**config.mk**
```make
export PLATFORM = ihp-sg13g2
export DESIGN_NAME = store_buffer_mc
export DESIGN_NICKNAME = d
export VERILOG_FILES = /design/src/rtl/store_buffer_mc.sv
export SDC_FILE = /design/constraint.sdc
export NUM_CORES = 1
export LEC_CHECK = 0
export ABC_AREA = 0
export BUFFER_PORTS_ARGS = -buffer_cell sg13g2_buf_2
export CORE_MARGIN = 24
export CORE_UTILIZATION = 59
export CTS_BUF_LIST = sg13g2_buf_4
export DETAILED_ROUTE_END_ITERATION = 10
export HOLD_SLACK_MARGIN = 0.08
export PLACE_DENSITY = 0.78
export SLEW_MARGIN = 0
export SYNTH_ARGS = -nofsm -noshare
export SYNTH_HDL_FRONTEND = slang
export SYNTH_SLANG_ARGS = --single-unit
```
**constraint.sdc**
```tcl
create_clock -name clk_i -period 5.1 [get_ports clk_i]
set_clock_uncertainty 0.2 [all_clocks]
set_input_delay 0 -clock clk_i [delete_from_list [all_inputs] [get_ports clk_i]]
set_output_delay 0 -clock clk_i [all_outputs]
set_load 0.02 [all_outputs]
```
**src/rtl/store_buffer_mc.sv**
```systemverilog
// Multi-channel store buffer: program-order circular queue with parallel write-back,
// in-order commit/drain and load bypass. Define SB_WB_FWD_EN to forward same-cycle write-backs.
module store_buffer_mc #(
    parameter int WORD_SIZE_P = 16,
    parameter int SB_ENTRY    = 8,
    parameter int NUM_WB      = 2,
    localparam int SBN_W      = $clog2(SB_ENTRY)
) (
    input  logic                          clk_i,
    input  logic                          reset_i,
    input  logic                          alloc_v_i,
    output logic                          alloc_ready_o,
    output logic [SBN_W-1:0]              alloc_num_o,
    input  logic [NUM_WB-1:0]             wb_v_i,
    input  logic [NUM_WB*SBN_W-1:0]       wb_num_i,
    input  logic [NUM_WB*WORD_SIZE_P-1:0] wb_addr_i,
    input  logic [NUM_WB*WORD_SIZE_P-1:0] wb_data_i,
    input  logic                          commit_v_i,
    input  logic                          flush_i,
    input  logic [WORD_SIZE_P-1:0]        ld_addr_i,
    input  logic [SBN_W-1:0]              ld_sb_num_i,
    output logic                          ld_bypass_v_o,
    output logic [WORD_SIZE_P-1:0]        ld_bypass_data_o,
    output logic [SB_ENTRY-1:0]           sb_wb_vector_o,
    output logic [SBN_W-1:0]              sb_commit_pt_o,
    output logic                          data_mem_w_v_o,
    output logic [WORD_SIZE_P-1:0]        data_mem_w_addr_o,
    output logic [WORD_SIZE_P-1:0]        data_mem_w_data_o,
    output logic                          clear_v_o,
    output logic [SBN_W-1:0]              clear_num_o
);

    logic [SBN_W-1:0]       r_head, r_cpt, r_tail;
    logic [SBN_W:0]         r_count;
    logic [SB_ENTRY-1:0]    r_valid, r_wb, r_cmt;
    logic [WORD_SIZE_P-1:0] r_addr [SB_ENTRY];
    logic [WORD_SIZE_P-1:0] r_data [SB_ENTRY];

    logic [SBN_W-1:0]       w_wb_num  [NUM_WB];
    logic [WORD_SIZE_P-1:0] w_wb_addr [NUM_WB];
    logic [WORD_SIZE_P-1:0] w_wb_data [NUM_WB];

    logic                   w_alloc, w_drain;
    logic [SBN_W-1:0]       w_head_n, w_cpt_n, w_cdiff;
    logic [SBN_W:0]         w_count_n;
    logic [SB_ENTRY-1:0]    w_valid_n, w_wb_n, w_cmt_n;

    always_comb begin
        for (int unsigned k = 0; k < NUM_WB; k++) begin
            w_wb_num[k]  = wb_num_i[k*SBN_W +: SBN_W];
            w_wb_addr[k] = wb_addr_i[k*WORD_SIZE_P +: WORD_SIZE_P];
            w_wb_data[k] = wb_data_i[k*WORD_SIZE_P +: WORD_SIZE_P];
        end
    end

    assign alloc_ready_o = (r_count != (SBN_W+1)'(SB_ENTRY));
    assign w_alloc       = alloc_v_i & alloc_ready_o & ~flush_i;
    assign w_drain       = r_valid[r_head] & r_cmt[r_head];
    assign w_head_n      = r_head + SBN_W'(w_drain);
    assign w_cpt_n       = r_cpt + SBN_W'(commit_v_i);
    assign w_cdiff       = w_cpt_n - w_head_n;

    always_comb begin
        w_valid_n = r_valid;
        w_wb_n    = r_wb;
        w_cmt_n   = r_cmt;
        if (w_alloc) begin
            w_valid_n[r_tail] = 1'b1;
            w_wb_n[r_tail]    = 1'b0;
            w_cmt_n[r_tail]   = 1'b0;
        end
        for (int unsigned k = 0; k < NUM_WB; k++)
            if (wb_v_i[k] && r_valid[w_wb_num[k]])
                w_wb_n[w_wb_num[k]] = 1'b1;
        if (commit_v_i)
            w_cmt_n[r_cpt] = 1'b1;
        if (w_drain) begin
            w_valid_n[r_head] = 1'b0;
            w_cmt_n[r_head]   = 1'b0;
        end
        if (flush_i)
            w_valid_n = w_valid_n & w_cmt_n;
    end

    // On flush only committed entries remain; cpt==head is ambiguous between 0 and a
    // completely committed queue, resolved by looking at the surviving head entry.
    always_comb begin
        w_count_n = r_count + (SBN_W+1)'(w_alloc) - (SBN_W+1)'(w_drain);
        if (flush_i) begin
            if (w_cdiff == '0 && w_valid_n[w_head_n] && w_cmt_n[w_head_n])
                w_count_n = (SBN_W+1)'(SB_ENTRY);
            else
                w_count_n = {1'b0, w_cdiff};
        end
    end

    always_ff @(posedge clk_i) begin
        if (reset_i) begin
            r_head  <= '0;
            r_cpt   <= '0;
            r_tail  <= '0;
            r_count <= '0;
            r_valid <= '0;
            r_wb    <= '0;
            r_cmt   <= '0;
        end else begin
            r_head  <= w_head_n;
            r_cpt   <= w_cpt_n;
            r_tail  <= flush_i ? w_cpt_n : r_tail + SBN_W'(w_alloc);
            r_count <= w_count_n;
            r_valid <= w_valid_n;
            r_wb    <= w_wb_n;
            r_cmt   <= w_cmt_n;
        end
    end

    always_ff @(posedge clk_i) begin
        for (int unsigned k = 0; k < NUM_WB; k++) begin
            if (wb_v_i[k] && r_valid[w_wb_num[k]]) begin
                r_addr[w_wb_num[k]] <= w_wb_addr[k];
                r_data[w_wb_num[k]] <= w_wb_data[k];
            end
        end
    end

    // Scan oldest to youngest so the last hit is the youngest older store.
    always_comb begin
        logic [SBN_W-1:0]       range_len;
        logic [SBN_W-1:0]       idx;
        logic                   e_wb;
        logic [WORD_SIZE_P-1:0] e_addr;
        logic [WORD_SIZE_P-1:0] e_data;
        ld_bypass_v_o    = 1'b0;
        ld_bypass_data_o = '0;
        range_len        = ld_sb_num_i - r_head;
        for (int unsigned i = 0; i < SB_ENTRY; i++) begin
            idx    = r_head + SBN_W'(i);
            e_wb   = r_valid[idx] & r_wb[idx];
            e_addr = r_addr[idx];
            e_data = r_data[idx];
`ifdef SB_WB_FWD_EN
            for (int unsigned k = 0; k < NUM_WB; k++) begin
                if (wb_v_i[k] && r_valid[idx] && w_wb_num[k] == idx) begin
                    e_wb   = 1'b1;
                    e_addr = w_wb_addr[k];
                    e_data = w_wb_data[k];
                end
            end
`else
`endif
            if (SBN_W'(i) < range_len && e_wb && e_addr == ld_addr_i) begin
                ld_bypass_v_o    = 1'b1;
                ld_bypass_data_o = e_data;
            end
        end
    end

    assign alloc_num_o       = r_tail;
    assign sb_wb_vector_o    = r_valid & r_wb;
    assign sb_commit_pt_o    = r_cpt;
    assign data_mem_w_v_o    = w_drain;
    assign data_mem_w_addr_o = w_drain ? r_addr[r_head] : '0;
    assign data_mem_w_data_o = w_drain ? r_data[r_head] : '0;
    assign clear_v_o         = w_drain;
    assign clear_num_o       = w_drain ? r_head : '0;

    a_alloc_full: assert property (@(posedge clk_i) disable iff (reset_i)
        alloc_v_i |-> alloc_ready_o);
    a_commit_wb: assert property (@(posedge clk_i) disable iff (reset_i)
        commit_v_i |-> (r_valid[r_cpt] && r_wb[r_cpt]));

    for (genvar k = 0; k < NUM_WB; k++) begin : g_wb_chk
        a_wb_valid: assert property (@(posedge clk_i) disable iff (reset_i)
            wb_v_i[k] |-> r_valid[w_wb_num[k]]);
        for (genvar j = k + 1; j < NUM_WB; j++) begin : g_pair
            a_wb_distinct: assert property (@(posedge clk_i) disable iff (reset_i)
                (wb_v_i[k] && wb_v_i[j]) |-> (w_wb_num[k] != w_wb_num[j]));
        end
    end

endmodule
```
After elaboration in Yosys (flattened, before gate mapping)
Memory sizes are Yosys's and may differ from the RTL's. A register that Yosys moved wholly into a read port is not among the register bits.
Index checks and enable logic that the tools add are counted.
{"block": "totals", "register_bits": 37, "n_memories": 2, "in_bits": 96, "wordCells": 184, "mem_bits_rw": 256}
{"memory": "r_addr", "depth": 8, "word_bits": 16, "read_ports": 7, "rd_clocked_by_memory_dff": 1, "write_ports": 2, "line_no": "36", "rtl": "logic [WORD_SIZE_P-1:0] r_addr [SB_ENTRY];"}
{"memory": "r_data", "depth": 8, "word_bits": 16, "read_ports": 7, "rd_clocked_by_memory_dff": 1, "write_ports": 2, "line_no": "37", "rtl": "logic [WORD_SIZE_P-1:0] r_data [SB_ENTRY];"}
{"block": "classes", "add_sub_neg": 13, "muxes": 83, "n_eq_ne": 8, "n_bitwise": 23, "order_cmp": 24, "reduce_logical": 24}
{"operator": "$mux 16", "n": 9}
{"operator": "$eq 16x16->1", "n": 7}
{"operator": "$mux 8", "n": 9}
{"operator": "$bmux 1 s3", "n": 19}
{"operator": "$and 8x8->8", "n": 6}
{"operator": "$lt 3x4->1 const B", "n": 12}
{"operator": "$mux 1", "n": 35}
{"operator": "$or 8x8->8", "n": 4}
{"operator": "$logic_and 1x1->1", "n": 23}
{"operator": "$not 8->8", "n": 2}
{"operator": "$demux 1 s3", "n": 5}
{"operator": "$ge 3x1->1 const B", "n": 5}
{"operator": "$mux 3", "n": 4}
{"operator": "$and 1x1->1", "n": 10}
{"operator": "$add 3x1->3", "n": 3}
{"operator": "$add 3x3->3 const B", "n": 3}
{"operator": "$lt 3x3->1 const A", "n": 3}
{"operator": "$mux 4", "n": 2}
{"operator": "$add 3x2->3 const B", "n": 2}
{"operator": "$lt 1x3->1 const A", "n": 2}
{"operator": "$lt 2x3->1 const A", "n": 2}
{"operator": "$sub 3x3->3", "n": 2}
{"operator": "$add 4x1->4", "n": 1}
{"operator": "$ne 4x4->1 const B", "n": 1}
{"operator": "4 further kinds", "n": 4}

Longest topological paths before layout
{"block": "logic_depth", "ltp_word": 19, "mapped_depth": 17, "ltp_nobuf": 9}

Worst setup path after synthesis
No wires, ideal clock.
{"block": "synth_path", "path_kind": "reg2out", "start": "register r_head[1]", "end": "output ld_bypass_data_o[10]", "setup_slack_ps": 2979, "arrival_time_ps": 1921, "n_path_buf": 7, "path_stages_with_launch": 17, "required_time_ps": 4900, "path_cell_list": "dfrbpq_1 -> buf_16 -> and2_2 -> buf_8 -> buf_16 -> xnor2_1 -> buf_8 -> mux2_1 -> xnor2_1 -> nand4_1 -> or4_1 -> buf_8 -> nor2_2 -> buf_8 -> buf_16 -> a221oi_1 -> a22oi_1"}
{"block": "synth_between", "elab_chain_cells": 12, "word_cells_on_any_way": 78, "classes_between": "add/sub (7); order compare (7); eq/ne (6); mux (35); bitwise (7); reduce/logical (14); memory (2)"}
{"item": "start, declared", "line_no": "33", "rtl": "logic [SBN_W-1:0] r_head, r_cpt, r_tail;"}
{"item": "start signal, assigned", "line_no": "107", "rtl": "r_head <= w_head_n;"}
{"item": "parallel branches: the longest is 11 deep, another holds $mem_v2 8x16"}
{"item": "$mux 16 (*)", "line_no": "151", "rtl": "if (SBN_W'(i) < range_len && e_wb && e_addr == ld_addr_i) begin"}
{"item": "end, declared", "line_no": "23", "rtl": "output logic [WORD_SIZE_P-1:0] ld_bypass_data_o,"}
Mark *: on every way between the ends. The select of a mux whose other input is x is not followed.

Worst setup path after layout
{"block": "layout_path", "start": "register r_head[1]", "end": "output ld_bypass_data_o[3]"}
Same word-level chain as after synthesis.

==> reports/qor.yml <==
outcome:
  run_status: "finished clean"
sta:
  drv_fanout: 0
  timing.slew.headroom_pct: 52.3
  min_period_ns: 4.44
  post-route-period-util_pct: 87.1
  grt_setup_unrepaired: "no"
  worst-slew-pin-transition_ns: 1.20
  finalSetupViolCount: 0
  final.setup.tns_ns: 0
  maxClockFrequency_mhz: 225
  timing.hold.ws_ns: 0.140
  final-hold-violation-count: 0
  finalMaxSlewViolations: 0
synthesis:
  yosys_register_bits: 293
  synth.most_common_cell: "sg13g2_a21oi_1"
  synth.area.top_cells: "sg13g2_dfrbpq_1 27%, sg13g2_mux2_1 15%, sg13g2_a21oi_1 11%"
  post_synth_and_or_nand_nor_area_fraction_pct: 17.9
  synth-compound-area-share_pct: 14.4
  synth_area_mm2: 0.0534
  largest_family_of_logic_cells_by_synthesized_area: "multiplexers"
  post_synth.cell_area_avg_um2: 15.3
  synth_sequential_area_ratio_pct: 26.9
  synth.distinct_cells: 43
  synth_top_cell_by_area: "sg13g2_dfrbpq_1"
  synthDominantCellAreaShare_pct: 26.9
  synth_warnings: 1
  synthMuxAreaShare_pct: 25.2
  ys_top_cells_by_count: "618 x sg13g2_a21oi_1, 433 x sg13g2_mux2_1, 361 x sg13g2_nor2_1"
  synthFlopType: "sg13g2_dfrbpq_1"
  syn_inst: 3482
  post_synth_xor_area_fraction_pct: 4.00
floorplan:
  tapcell.inserted: 0
  starting_density_pct: 60.2
  vertical_die_dimension_um: 349
  die-width_um: 349
  core_region_area_mm2: 0.0886
  floorplan.io_pins: 165
  std_cell_rows: 78
  dieArea_mm2: 0.122
worst_setup_path:
  critical_path.cell_chain: "buf_1 > buf_1 > buf_1 > buf_1 > buf_1 > buf_1 > mux4_1 > a221oi_1 > a22oi_1 > nor4_1 > and4_1 > buf_1 > buf_1 > buf_1 > buf_1 > or3_1 > a22oi_1 > buf_2"
  kind_of_capture_point_of_the_worst_setup_path: "primary output"
  crit_family: "buffers and inverters"
  path_max_fanout: 8
  rr_worst_depth: 11
  worst_path_max_delay_cell: "sg13g2_mux4_1"
  cp_num_cells: 18
  slowest_delay_ns: 0.32
  required_ns: 4.90
  worst_setup_path_start_kind: "flop"
  timing.setup.critical_path_class: "reg2out"
  critical_path_arrival_ns: 4.24
  crit_buf_inv: 11
  cp_common_cell: "sg13g2_buf_1"
cts:
  cts_made_buffers: 64
  h-tree-depth: 3
  clock_path_buffers: 3
  worstSkewPairLatency_ns: 0.47
  cts_tree: "built"
  cts.sinks: 293
  clk_root_buffer_cell: "sg13g2_buf_4"
  clkTransAtPathRegs_ns: 0.05
  ctsResizeCount: 0
pwr:
  leakage_power_nw: 2240
  power-per-cell-area_mw_per_mm2: 135
  power.ir.vdd_worst_mv: 4.14
  total_power_mw: 7.87
global_route:
  grt_start_max_net_pins: 9
  metal4_usage_grt_pct: 1.10
  grt_first_pass_wirelength_um: 205000
  grtUsagemetal2_pct: 31.5
  grt_pass1_vias: 26900
  grt.overflow.total: 0
  gr-max-usage-layer: "Metal2"
  antenna_found_initial: 0
  grt_util_all_layers_pct: 14.6
  global_route.usage.metal3_pct: 25.9
drt:
  dr_wl_metal4_um: 10600
  wl_per_cell_um: 34.4
  route.antenna.remaining_nets: 0
  dr.first_iter.drc_count: 2287
  dr_total_vias: 27600
  wl_metal2_um: 59500
  detailroute.wirelength.metal3_um: 68800
  finalWirelength_um: 140000
  remaining_drc_errors: 0
  avgViaCountPerCell: 6.78
  detail_route.first_pass.iterations: 7
run:
  number_of_maximum_capacitance_violations: 0
finish:
  final-instance-count-excl-fill: 4066
  post_layout_net_count: 4133
  final_design_area_no_fill_mm2: 0.0581
  area_growth_syn_to_layout_pct: 8.91
  multi_input_comb_area_mm2: 0.0328
  diodes: 0
  num-fill-cells: 4445
  ff_latch_area_mm2: 0.0144
  share_of_cells_above_drive_strength_1_pct: 6.54
place:
  routabilityCongestion: 0.611
  buffer_ports.inserted: 164
  dpl-instance-area_mm2: 0.0537
  placedCellCount: 3770
  dp_hpwl_um: 110000
min_path:
  min_delay_path_depth: 5
  timing.hold.worst.class: "in2reg"
metal layers:
metal   vias to the layer above  share of wire [%]
Metal1                    13300                  -
Metal2                    12700                 43
Metal3                     1412                 49
Metal4                       77                7.5
Metal5                        -               0.76
report_power, final:
| part | switching, mW | internal, mW | total [mW] |
|---|---|---|---|
| registers | 0.527 | 3.80 | 4.33 |
| logic | 1.09 | 1.32 | 2.41 |
| clock network | 0.640 | 0.491 | 1.13 |
| total | 2.26 | 5.61 | 7.87 |
layout by cell type, fill, tap and decap left out, drive strengths merged, types with 101 or more instances in the layout:
cell type | Yosys | routed
xnor2 | 117 | 117
mux4 | 147 | 147
and2 | 206 | 206
nor2b | 143 | 143
dfrbpq | 293 | 293
nand2 | 101 | 101
dlygate4sd3 | 0 | 201
nor2 | 365 | 365
tiehi | 1 | 293
mux2 | 433 | 433
buf | 551 | 612
a21oi | 619 | 619
worst min-delay path, delay by kind of cell:
kind / cells / cell delay, ns
buf+inv: 2 / 0.46
compound gates: 2 / 0.14
xor+xnor: 1 / 0.17
final cells by class:
cell class                      instances  share of cell area, %
Sequential cell                       293                   24.7
Clock inverter                         30                  0.331
Clock buffer                           65                   1.62
Inverter                               26                  0.278
Tie cell                              293                   3.66
Multi-Input combinational cell       2611                   56.4
Timing Repair Buffer                  748                   13.0
worst paths after layout:
check,from,endpoint,slack [ns]
worst max register to register,r_valid[0],r_addr[0][2],1.43
worst max-delay path,r_head[1],ld_bypass_data_o[3],0.66
worst min-delay path,commit_v_i,alloc_num_o[0],0.14
worst min register to register,r_wb[3],r_wb[3],0.14
kinds of logic after synthesis:
kind of cell | after synthesis
AOI/OAI and AO/OA | 791
buffers and inverters | 577
muxes | 580
xor gates and xnor gates | 147
and+or+nand+nor | 1093
DFF | 293
other | 1
registers in the layout, indices dropped and copies added (netlist names):
register and count:
r_addr 128, r_data 128, r_cmt 8, r_valid 8, r_wb 8, r_count 4, alloc_num_o 3, r_head 3
sb_commit_pt_o 3
per-stage QoR:
stage / utilization, % / worst slack (ns)
floorplan: - / 2.98
global placement: 60.6 / 1.43
detailed placement: 60.6 / 1.31
CTS: 65.6 / 0.795
global route: 65.6 / 0.434
finish: 65.6 / 0.660
timing repair:
action,in CTS,in global routing
hold buffers,201,0
hold endpoints to repair,293,0
setup buffers,0,0
(Power assumes the default switching activity.)
